**config.mk**
```make
export PLATFORM = asap7
export DESIGN_NAME = sync_event_arbiter_flat
export DESIGN_NICKNAME = d
export VERILOG_FILES = /design/src/rtl/sync_event_arbiter_pkg.sv /design/src/rtl/sync_event_arbiter_if.sv /design/src/rtl/sync_event_arbiter_rr_pick.sv /design/src/rtl/sync_event_arbiter.sv /design/src/flat_wrapper.sv
export SDC_FILE = /design/constraint.sdc
export NUM_CORES = 1
export LEC_CHECK = 0
export BUFFER_PORTS_ARGS = -buffer_cell BUFx4_ASAP7_75t_R
export CAP_MARGIN = 0
export CORE_MARGIN = 1
export CORE_UTILIZATION = 50
export CORNER = BC
export DETAILED_ROUTE_END_ITERATION = 12
export MAX_ROUTING_LAYER = M5
export PLACE_DENSITY = 0.78
export SYNTH_ARGS = -nofsm -noshare
export SYNTH_HDL_FRONTEND = slang
export SYNTH_HIERARCHICAL = 1
export SYNTH_MINIMUM_KEEP_SIZE = 0
export SYNTH_SLANG_ARGS = --single-unit
```
**constraint.sdc**
```tcl
# times in ps, capacitances in fF
create_clock -name clk -period 540 [get_ports clk]
set_input_delay 54 -clock clk [delete_from_list [all_inputs] [get_ports clk]]
set_output_delay 54 -clock clk [all_outputs]
set_load 1 [all_outputs]
```
**src/rtl/sync_event_arbiter_pkg.sv**
```systemverilog
// Shared types and helpers for the synchronized-event arbiter.
package sync_evt_pkg;

  typedef enum logic {S_IDLE, S_OFFER} sync_evt_state_t;

  function automatic int ch_w(input int n);
    return (n > 2) ? $clog2(n) : 1;
  endfunction

endpackage

```
**src/rtl/sync_event_arbiter_if.sv**
```systemverilog
// Valid/ready event stream carrying the index of the channel being offered.
interface sync_event_arbiter_if
  import sync_evt_pkg::*;
#(
  parameter int N_CH = 4
);
  localparam int CH_W = ch_w(N_CH);

  logic            evt_valid;
  logic [CH_W-1:0] evt_ch;
  logic            evt_ready;

  modport master (output evt_valid, output evt_ch, input evt_ready);
  modport slave  (input evt_valid, input evt_ch, output evt_ready);
endinterface

```
**src/rtl/sync_event_arbiter_rr_pick.sv**
```systemverilog
// Combinational round-robin picker: first set req bit at or after ptr, wrapping.
module rr_pick #(
  parameter int N_CH = 4,
  parameter int CH_W = 2
) (
  input  logic [N_CH-1:0] req,
  input  logic [CH_W-1:0] ptr,
  output logic            gnt_any,
  output logic [CH_W-1:0] gnt_idx
);

  int idx;

  always_comb begin
    gnt_any = 1'b0;
    gnt_idx = '0;
    idx     = 0;
    for (int k = 0; k < N_CH; k++) begin
      idx = int'(ptr) + k;
      if (idx >= N_CH) idx = idx - N_CH;
      if (!gnt_any && req[idx]) begin
        gnt_any = 1'b1;
        gnt_idx = CH_W'(idx);
      end
    end
  end

endmodule

```
**src/rtl/sync_event_arbiter.sv**
```systemverilog
// Serialises per-channel event pulses into one valid/ready stream with drop counting.
//   state   | meaning
//   S_IDLE  | no offer outstanding; pick next pending channel when enabled
//   S_OFFER | evt_valid high, evt_ch held until the consumer accepts
module sync_event_arbiter
  import sync_evt_pkg::*;
#(
  parameter int N_CH   = 4,
  parameter int DROP_W = 8
) (
  input  logic                     clk,
  input  logic                     reset,
  input  logic [N_CH-1:0]          sync_in,
  input  logic                     enable,
  sync_event_arbiter_if.master     evt,
  output logic [N_CH-1:0]          pending,
  input  logic                     drop_clr,
  output logic [N_CH*DROP_W-1:0]   drop_cnt
);

  localparam int CH_W = ch_w(N_CH);

  sync_evt_state_t state_q, state_d;
  logic [N_CH-1:0] prev_q, rise, pend_q, hs_clr;
  logic            valid_q, valid_d, hs;
  logic [CH_W-1:0] ch_q, ch_d, ptr_q, ptr_d, gnt_idx;
  logic            gnt_any;

  assign rise          = sync_in & ~prev_q;
  assign hs_clr        = hs ? (N_CH'(1) << ch_q) : '0;
  assign pending       = pend_q;
  assign evt.evt_valid = valid_q;
  assign evt.evt_ch    = ch_q;

  rr_pick #(.N_CH(N_CH), .CH_W(CH_W)) u_pick (
    .req     (pend_q),
    .ptr     (ptr_q),
    .gnt_any (gnt_any),
    .gnt_idx (gnt_idx)
  );

  always_comb begin
    state_d = state_q;
    valid_d = valid_q;
    ch_d    = ch_q;
    ptr_d   = ptr_q;
    hs      = 1'b0;
    case (state_q)
      S_IDLE: begin
        if (enable && gnt_any) begin
          state_d = S_OFFER;
          valid_d = 1'b1;
          ch_d    = gnt_idx;
        end
      end
      S_OFFER: begin
        if (evt.evt_ready) begin
          hs      = 1'b1;
          state_d = S_IDLE;
          valid_d = 1'b0;
          ptr_d   = (ch_q == CH_W'(N_CH - 1)) ? '0 : ch_q + 1'b1;
        end
      end
      default: state_d = S_IDLE;
    endcase
  end

  always_ff @(posedge clk) begin
    if (reset) begin
      state_q <= S_IDLE;
      valid_q <= 1'b0;
      ch_q    <= '0;
      ptr_q   <= '0;
      prev_q  <= '0;
      pend_q  <= '0;
    end else begin
      state_q <= state_d;
      valid_q <= valid_d;
      ch_q    <= ch_d;
      ptr_q   <= ptr_d;
      prev_q  <= sync_in;
      // a rise landing on its own handshake re-arms the flag instead of dropping
      pend_q  <= (pend_q & ~hs_clr) | rise;
    end
  end

  for (genvar i = 0; i < N_CH; i++) begin : g_drop
    logic [DROP_W-1:0] cnt_q;
    always_ff @(posedge clk) begin
      if (reset || drop_clr) cnt_q <= '0;
      else if (rise[i] && pend_q[i] && !hs_clr[i] && (cnt_q != '1))
        cnt_q <= cnt_q + 1'b1;
    end
    assign drop_cnt[i*DROP_W +: DROP_W] = cnt_q;
  end

endmodule
```
**src/flat_wrapper.sv**
```systemverilog
// flat-port wrapper written by rule: the top's interface ports become plain ports
module sync_event_arbiter_flat import sync_evt_pkg::*;
#(
  parameter int N_CH   = 4,
  parameter int DROP_W = 8
)
  (clk, reset, sync_in, enable, pending, drop_clr, drop_cnt, evt_evt_valid, evt_evt_ch, evt_evt_ready);
  sync_event_arbiter_if #(.N_CH(N_CH)) evt_i ();
  input  logic clk;
  input  logic reset;
  input  logic [N_CH-1:0] sync_in;
  input  logic enable;
  output logic [N_CH-1:0] pending;
  input  logic drop_clr;
  output logic [N_CH*DROP_W-1:0] drop_cnt;
  output wire logic [$bits(evt_i.evt_valid)-1:0] evt_evt_valid;
  output wire logic [$bits(evt_i.evt_ch)-1:0] evt_evt_ch;
  input wire logic [$bits(evt_i.evt_ready)-1:0] evt_evt_ready;
  assign evt_evt_valid = evt_i.evt_valid;
  assign evt_evt_ch = evt_i.evt_ch;
  assign evt_i.evt_ready = evt_evt_ready;
  sync_event_arbiter #(.N_CH(N_CH), .DROP_W(DROP_W)) u_core (.clk(clk), .reset(reset), .sync_in(sync_in), .enable(enable), .evt(evt_i), .pending(pending), .drop_clr(drop_clr), .drop_cnt(drop_cnt));
endmodule
```
# Yosys cells after proc, flatten, opt, wreduce, memory -nomap -nowiden
# Cells that the tools add are included.
totals:
  ff_bits: 46
  out_inout_bits: 39
classes:
  shifts: 1
  mux: 34
  n_bitwise: 6
  eq_ne: 7
  n_lt_le_gt_ge: 8
  n_reduce_logical: 27
  n_addsub: 12
op_table:
  columns: ["op", "count"]
  rows:
  - ["32-bit by 4-bit less-than comparator with 1-bit output, second input constant", 4]
  - ["32-bit 2-to-1 mux", 4]
  - ["8-bit by 1-bit adder with 8-bit output, second input constant", 4]
  - ["8-bit inequality test, second input constant", 4]
  - ["1-bit 2-to-1 mux", 18]
  - ["1-bit logical AND", 16]
  - ["3-bit by 3-bit subtractor with 4-bit output, second input constant", 3]
  - ["2-bit 2-to-1 mux", 5]
  - ["3-bit greater-or-equal comparator, second input constant", 3]
  - ["4-bit AND", 2]
  - ["1-bit binary-select mux with 2-bit select", 4]
  - ["4-bit NOT", 2]
  - ["1-bit logical NOT", 7]
  - ["2-bit by 2-bit adder with 3-bit output, second input constant", 2]
  - ["2-bit AND reduction", 3]
  - ["4-bit 2-to-1 mux", 1]
  - ["4-bit bitwise OR", 1]
  - ["1-bit one-hot mux with 2 select lines", 2]
  - ["1-bit by 2-bit left shift with 4-bit output, first input constant", 1]
  - ["2-bit by 3-bit subtractor with 4-bit output, second input constant", 1]
  - ["2-bit by 1-bit adder with 3-bit output, second input constant", 1]
  - ["2-bit by 3-bit greater-or-equal comparator with 1-bit output, second input constant", 1]
  - ["2-bit by 1-bit adder with 2-bit output, second input constant", 1]
  - ["2-bit equality test, second input constant", 1]
  - ["other kinds (4)", 4]

# Logic depth before layout (Yosys ltp)
# Gate-level depths: netlist of the first run.
depth:
  depth_word: 18
  ltp_mapped: 6
  depth_no_buf: 6

# Cells and area by module
# Netlist of the first run, hierarchy kept.
by_module_without_submodules:
  columns: ["mod", "instances", "area_each_um2", "seq_area_each_um2", "cells_per_inst"]
  rows:
  - ["sync_event_arbiter", 1, 30.764, 13.414, 242]
  - ["rr_pick", 1, 1.400, 0.000, 15]

# Least setup slack after synthesis of the first run
# Ideal clock, no wire load.
synth_path:
  kind: "input to register"
  from: "input evt_evt_ready"
  to: "register u_core.g_drop[0].cnt_q[6]"
  stages: 5
  path_slack_ps: 352.6
  n_path_buf: 1
  t_arrival_ps: 177.3
  cell_sequence: "BUFx2 AND4x1 OR3x1 OR3x1 OA211x2"
synth_via:
  elab_chain_len: 6
synth_rtl:
  columns: ["item", "line_no", "source"]
  rows:
  - ["start: declaration", "flat_wrapper.sv:18", "input wire logic [$bits(evt_i.evt_ready)-1:0] evt_evt_ready;"]
  - ["1-bit 2-to-1 mux", "sync_event_arbiter.sv:57", "if (evt.evt_ready) begin"]
  - ["1-bit 2-to-1 mux", "sync_event_arbiter.sv:48", "case (state_q)"]
  - ["4-bit 2-to-1 mux", "sync_event_arbiter.sv:30", "assign hs_clr = hs ? (N_CH'(1) << ch_q) : '0;"]
  - ["1-bit logical NOT", "sync_event_arbiter.sv:91", "else if (rise[i] && pend_q[i] && !hs_clr[i] && (cnt_q != '1))"]
  - ["1-bit logical AND (2 in series)", "sync_event_arbiter.sv:91", null]
  - ["end signal: assignment", "sync_event_arbiter.sv:92", "cnt_q <= cnt_q + 1'b1;"]
  - ["end: declaration", "sync_event_arbiter.sv:88", "logic [DROP_W-1:0] cnt_q;"]
# Every way passes these cells.
# A chain may end at the register's enable or synchronous reset.

# Worst setup path after layout of the first run
layout_path:
  from: "register u_core.state_q"
  to: "register u_core.g_drop[2].cnt_q[0]"
layout_via:
  elab_chain_len: 5
layout_rtl:
  columns: ["item", "line_no", "source"]
  rows:
  - ["start: declaration", "sync_event_arbiter.sv:23", "sync_evt_state_t state_q, state_d;"]
  - ["start signal: assignment", "sync_event_arbiter.sv:77", "state_q <= state_d;"]
  - ["1-bit 2-to-1 mux", "sync_event_arbiter.sv:48", null]
  - ["4-bit 2-to-1 mux", "sync_event_arbiter.sv:30", null]
  - ["1-bit logical NOT", "sync_event_arbiter.sv:91", null]
  - ["1-bit logical AND (2 in series)", "sync_event_arbiter.sv:91", null]
  - ["end signal: assignment", "sync_event_arbiter.sv:92", null]
  - ["end: declaration", "sync_event_arbiter.sv:88", null]
# Every way passes these cells.

==> impl_metrics.csv, run 1 <==
group,metric,value,unit
setup_path,crit_family,"simple AND/OR/NAND/NOR gates",
layout,syn_to_final_growth,20.9,%
placed_design,dp.cells,355,
floorplanning,start_util,51.4,%
placed_design,dp_hpwl,420,um
power_and_ir_drop,comb_power_share,12.1,%
power_and_ir_drop,p_clk_share,32.4,%
synth,syn_area,32.2,um2
power_and_ir_drop,ir_worst_vdd,1.48,mV
layout,drive_gt1_share,35.9,%
global_routing,grt_use_total,9.20,%
clock_tree,cts_tree,"done",
layout,nets,313,
power_and_ir_drop,powerDensity,6260,nW/um2
timing,hold_viol,0,
clock_tree,clk_pin_slew,29,ps
power_and_ir_drop,p_sw,59.5,uW
floorplanning,core,62.6,um2
setup_path,required,573,ps
clock_tree,cts_buffer_depth,2,
routing,first_pass_iters,4,
clock_tree,cts.htree.levels,2,
timing,max_freq,4960,MHz
setup_path,path_class,"register to register",
placed_design,portBuffers,47,
setup_path,cp_num_buf_inv,1,
routing,vias_per_cell,6.19,
layout,antenna_cells,0,
routing,route.detailed.drc,0,
power_and_ir_drop,swShare,24.4,%
routing,drt_wl_total,555,um
clock_tree,ctsHoldBuffers,0,
timing,setup_viol,0,
timing,fin_setup_tns,0,ps
job,cap_viol_max_count,0,
routing,drtIter0Drc,60,
setup_path,slowest_stage,"DFFHQNx1",
synth,synthCells,257,
setup_path,path_max_fanout,11,
synth,ys_seq_area_share,41.7,%
timing,slew_headroom,59.5,%
setup_path,worstSetupStartpointType,"register",
layout,final_cell_count_no_fill,362,
setup_path,crit_chain,"INVx1, AND4x2, OR3x1, XNOR2x2, AND2x2",
power_and_ir_drop,p_leak,24.6,nW
routing,post_drt_wl_per_cell,1.53,um
run_status,outcome,"finished clean",
setup_path,slowest_delay,47,ps
timing,clock_skew,3.77,ps
synth,synth_seq_cells,46,
clock_tree,ctsResizeCount,0,
global_routing,grt_pass1_wl,924,um
hold_path,hold_class,"primary input to register",
power_and_ir_drop,p_int,184,uW
clock_tree,cts_made_buffers,5,
clock_tree,cts-root-buf,"BUFx2",
floorplanning,ios,48,
global_routing,grt-ovfl-total,0,
timing,period_share,37.3,%
floorplanning,dieHeight,10.0,um
setup_path,arrival,234,ps
synth,ys_types,31,
synth,synth_warnings,34,
timing,grt_setup_unrepaired,"false",
placed_design,gp_congestion,0.571,
clock_tree,post-cts-setup-buffers,0,
timing,tightest_slew,129,ps
power_and_ir_drop,pwr-share-seq,55.5,%
floorplanning,core.rowCount,29,
setup_path,cp-end-kind,"register",
floorplanning,die_area,100,um2
routing,dr_total_vias,2241,
synth,synth_area_per_cell,0.125,um2
timing,drv_slew,0,
global_routing,grt_max_degree,29,
floorplanning,die_w,10.0,um
clock_tree,worstSkewPairLatency,40,ps
clock_tree,clock-sinks,46,
timing,layout_min_cycle_time,201,ps
synth,synth.net_count,266,
global_routing,grt_pass1_vias,2148,
routing,ant_nets,0,
cell type report:
cell class | count | area (um2)
clock buffers | 7 | 0.831
inverters | 47 | 2.10
fillers | 368 | 23.7
repair buffers | 47 | 4.80
well taps | 58 | 1.69
multi-input cells | 157 | 16.0
flip-flops and latches | 46 | 13.4
final timing paths:
check	start	end	slack (ps)	cells after the start
worst max-delay path	u_core/state_q	u_core/g_drop[2].cnt_q[0]	339	5
worst min-delay path	reset	u_core/evt.evt_valid	28	2
worst max register to register	u_core/state_q	u_core/g_drop[2].cnt_q[0]	339	5
worst min register to register	u_core/g_drop[2].cnt_q[7]	u_core/g_drop[2].cnt_q[7]	40	1
power by group through the flow:
stage	clock network (mW)	logic [mW]	registers, mW
after floorplan	0	0.0236	0.139
after global placement	0	0.0293	0.140
after detailed placement	0	0.0294	0.140
after CTS	0.0798	0.0296	0.135
after global routing	0.0830	0.0306	0.135
final	0.0788	0.0294	0.135
synth_stat cells:
library cell  count  area share (%)
AND2x2            9             2.4
AND3x1           12             3.3
AND4x1            2            0.63
AND4x2            1            0.36
AO21x1            4             1.1
AO31x2            1            0.73
AO32x1            1            0.36
AOI21x1           7             2.5
BUFx2             4            0.91
BUFx3             2            0.54
BUFx6f            1            0.45
DFFHQNx1         46              42
INVx1            45             6.1
INVx2             1            0.18
INVx3             1            0.23
NAND2x1          19             5.2
NAND3x1           1            0.50
NOR2x1           14             3.8
OA211x2          16             5.8
OA21x2            6             1.9
OAI21x1          13             4.7
OR2x2            10             2.7
OR2x4             1            0.36
OR3x1            14             3.8
OR3x2             1            0.32
OR3x4             1            0.41
OR4x1            13             4.1
OR4x2             1            0.36
OR5x1             4             1.5
XNOR2x2           5             2.5
XOR2x2            1            0.50
per-stage QoR:
step                util [%]  hold slack, ps  setup WS [ps]  area [um2]  total power, mW
floorplan                  -            37.1            353        32.2            0.163
global placement        60.8            38.3            337        38.0            0.169
detailed placement      60.8            38.7            336        38.0            0.170
CTS                     62.1            27.4            340        38.9            0.245
global route            62.1            26.2            333        38.9            0.249
finish                  62.1            28.2            339        38.9            0.243
state kept, by name, summed over array words and instances, names as in the netlist:
name and cells:
u_core/ptr_q 2, u_core/prev_q 4, u_core/evt.evt_ch 2, u_core/g_drop.cnt_q 32
u_core/state_q 1, u_core/pending 4, u_core/evt.evt_valid 1
cell usage in the layout (no fill, tap or decap):
| cell | netlist | routed |
|---|---|---|
| NAND3x1 | 1 | 1 |
| AO32x1 | 1 | 1 |
| INVx3 | 1 | 1 |
| OR3x2 | 1 | 1 |
| INVx1 | 45 | 45 |
| BUFx4 | 0 | 47 |
| OA211x2 | 16 | 16 |
| BUFx2 | 4 | 5 |
| OR3x1 | 14 | 14 |
| BUFx12 | 0 | 2 |
| OR4x2 | 1 | 1 |
| AND4x2 | 1 | 1 |
| XNOR2x2 | 5 | 5 |
| XOR2x2 | 1 | 1 |
| OR2x4 | 1 | 1 |
| OR2x2 | 10 | 10 |
| DFFHQNx1 | 46 | 46 |
| INVx2 | 1 | 1 |
| AO21x1 | 4 | 4 |
| NAND2x1 | 19 | 19 |
| OAI21x1 | 13 | 13 |
| AND2x2 | 9 | 9 |
| AND4x1 | 2 | 2 |
| OR3x4 | 1 | 1 |
| AND3x1 | 12 | 12 |
| AO31x2 | 1 | 1 |
| AOI21x1 | 7 | 7 |
| OR4x1 | 13 | 13 |
| NOR2x1 | 14 | 14 |
| OA21x2 | 6 | 6 |
| OR5x1 | 4 | 4 |
worst register-to-register path: stages, from the launching register on:
cell and delay (ps):
DFFHQNx1 47, INVx1 28, AND4x2 36, OR3x1 38
XNOR2x2 32, AND2x2 14
routing by layer:
metal | GRT usage (%) | vias to the layer above | wire [um]
M6 | - | 0 | 0
M5 | 2.34 | 0 | 22
M2 | 15.1 | 1169 | 227
M4 | 2.73 | 28 | 36
M3 | 14.2 | 93 | 268
M1 | - | 951 | -
M7 | - | - | 0
logic make-up after synthesis:
logic type | share of synthesized area (%)
xor gates and xnor gates | 2.99
DFF | 41.7
AOI/OAI and AO/OA | 17.1
buffers and inverters | 8.43
and+or+nand+nor | 29.7
No activity file was read; power rests on OpenSTA's default activity.
==> run 2: changes to the inputs <==
clock period = 195 ps   (was 540 ps; I/O delays follow)
==> impl_metrics.csv, run 2 (same netlist as run 1, synthesis figures left out) <==
group,metric,value,unit
timing,layout_min_cycle_time,182,ps
setup_path,crit_chain,"NOR2x1, AO31x2, OR5x1, NAND2x1, AND3x1",
routing,drt_wl_total,561,um
global_routing,grt_use_total,9.38,%
timing,max_freq,5510,MHz
routing,dr_total_vias,2343,
layout,syn_to_final_growth,28.1,%
power_and_ir_drop,p_clk_share,36.8,%
power_and_ir_drop,ir_worst_vdd,5.66,mV
layout,antenna_cells,0,
power_and_ir_drop,p_int,561,uW
floorplanning,ios,48,
placed_design,gp_congestion,0.596,
clock_tree,cts-root-buf,"BUFx2",
placed_design,portBuffers,47,
power_and_ir_drop,p_leak,27.7,nW
clock_tree,cts_buffer_depth,2,
setup_path,slowest_stage,"DFFHQNx1",
clock_tree,clock-sinks,46,
power_and_ir_drop,pwr-share-seq,50.9,%
routing,post_drt_wl_per_cell,1.45,um
job,cap_viol_max_count,0,
setup_path,path_class,"register to register",
global_routing,grt_pass1_vias,2240,
layout,layout_common_cells,"BUFx4 (47), DFFHQNx1 (46), INVx1 (45)",
clock_tree,cts.htree.levels,2,
routing,vias_per_cell,6.07,
setup_path,cp_num_buf_inv,0,
timing,setup_viol,0,
setup_path,worstSetupStartpointType,"register",
setup_path,path_max_fanout,7,
setup_path,required,228,ps
power_and_ir_drop,swShare,23.4,%
clock_tree,ctsResizeCount,0,
routing,route.detailed.drc,0,
timing,hold_viol,0,
floorplanning,dieHeight,10.0,um
layout,regMostFlops,"u_core/g_drop.cnt_q",
timing,grt_setup_unrepaired,"false",
layout,nets,336,
setup_path,slowest_delay,63,ps
floorplanning,core.rowCount,29,
placed_design,dp_hpwl,447,um
hold_path,hold_class,"primary input to register",
timing,period_share,93.1,%
layout,drive_gt1_share,40.5,%
clock_tree,clk_pin_slew,32,ps
timing,fin_setup_tns,0,ps
clock_tree,cts_tree,"done",
floorplanning,core,62.6,um2
floorplanning,start_util,51.4,%
routing,drt-m2-wl,234,um
routing,wl_m3,258,um
power_and_ir_drop,comb_power_share,12.3,%
routing,first_pass_iters,3,
timing,drv_slew,0,
global_routing,grt-ovfl-total,0,
timing,slew_headroom,82.9,%
power_and_ir_drop,p_sw,172,uW
routing,drtIter0Drc,65,
setup_path,crit_family,"simple AND/OR/NAND/NOR gates",
global_routing,grt_max_degree,15,
floorplanning,die_area,100,um2
clock_tree,cts_made_buffers,5,
layout,fin_util,65.8,%
run_status,outcome,"finished clean",
timing,clock_skew,3.47,ps
clock_tree,worstSkewPairLatency,41,ps
timing,tightest_slew,54.9,ps
setup_path,cp-end-kind,"register",
global_routing,grt_pass1_wl,947,um
layout,largest_reg_flops,32,
power_and_ir_drop,powerDensity,17800,nW/um2
layout,final_common_cell,"BUFx4",
routing,routed-wl-m4,46,um
setup_path,arrival,214,ps
routing,ant_nets,0,
floorplanning,die_w,10.0,um
==> run 2: cell count changes in the layout (fill, tap and decap cells not counted) <==
cell and delta:
BUFx24 +1, BUFx6f +1, BUFx2 +5, BUFx4f +1, BUFx3 +17, BUFx12 -1
==> run 2: timing repair <==
item | CTS | global route
endpoints found under the setup margin | 0 | 0
hold buffers | 5 | 0
setup buffers | 0 | 0
endpoints found under the hold margin | 10 | 0
==> run 2: worst paths after layout <==
kind / start / endpoint / slack (ps) / depth (start not counted)
setup / recovery: u_core/evt.evt_ch[0] / u_core/g_drop[3].cnt_q[6] / 13 / 5
hold / removal: drop_clr / u_core/g_drop[0].cnt_q[7] / 4 / 3
setup reg to reg: u_core/evt.evt_ch[0] / u_core/g_drop[3].cnt_q[6] / 13 / 5
hold reg to reg: u_core/g_drop[2].cnt_q[7] / u_core/g_drop[2].cnt_q[7] / 40 / 1
==> run 2: cell type report <==
cell class | count | area, um2
multi-input combinational | 157 | 16.0
clock buffer | 8 | 1.15
timing repair buffer | 70 | 6.79
sequential | 46 | 13.4
fill | 362 | 21.4
inverter | 47 | 2.10
tap | 58 | 1.69
==> run 2: layer usage <==
layer	share of wire (%)	vias to the layer above	GRT usage, %
M7	0	-	-
M6	0	0	-
M5	3.7	0	2.34
M4	8.2	27	2.78
M3	46	122	13.7
M2	42	1196	16.5
M1	-	998	-
==> run 2: power groups by stage <==
stage / clock network [mW] / registers, mW / logic [mW]
global placement: 0 / 0.387 / 0.0872
global route: 0.281 / 0.374 / 0.0943
detailed placement: 0 / 0.387 / 0.0878
CTS: 0.271 / 0.373 / 0.0902
floorplan: 0 / 0.385 / 0.0654
finish: 0.270 / 0.373 / 0.0900
==> run 2: worst min-delay path: cells and delay by family <==
family / cells / cell delay [ps]
AND/OR/NAND/NOR: 1 / 18
AO/OA/AOI/OAI: 1 / 7
buffers and inverters: 1 / 15
==> run 2: metrics by stage <==
stage / cell area, um2 / worst slack (ps) / hold slack [ps] / instances / power [mW]
after CTS: 41.2 / 14.2 / 3.64 / 386 / 0.734
final: 41.2 / 13.4 / 4.41 / 386 / 0.732
after global placement: 39.7 / 15.9 / 38.8 / 373 / 0.474
after floorplan: 32.2 / 12.7 / 22.5 / 257 / 0.450
after detailed placement: 39.7 / 12.9 / 39.1 / 373 / 0.474
after global routing: 41.2 / 9.44 / 3.33 / 386 / 0.749
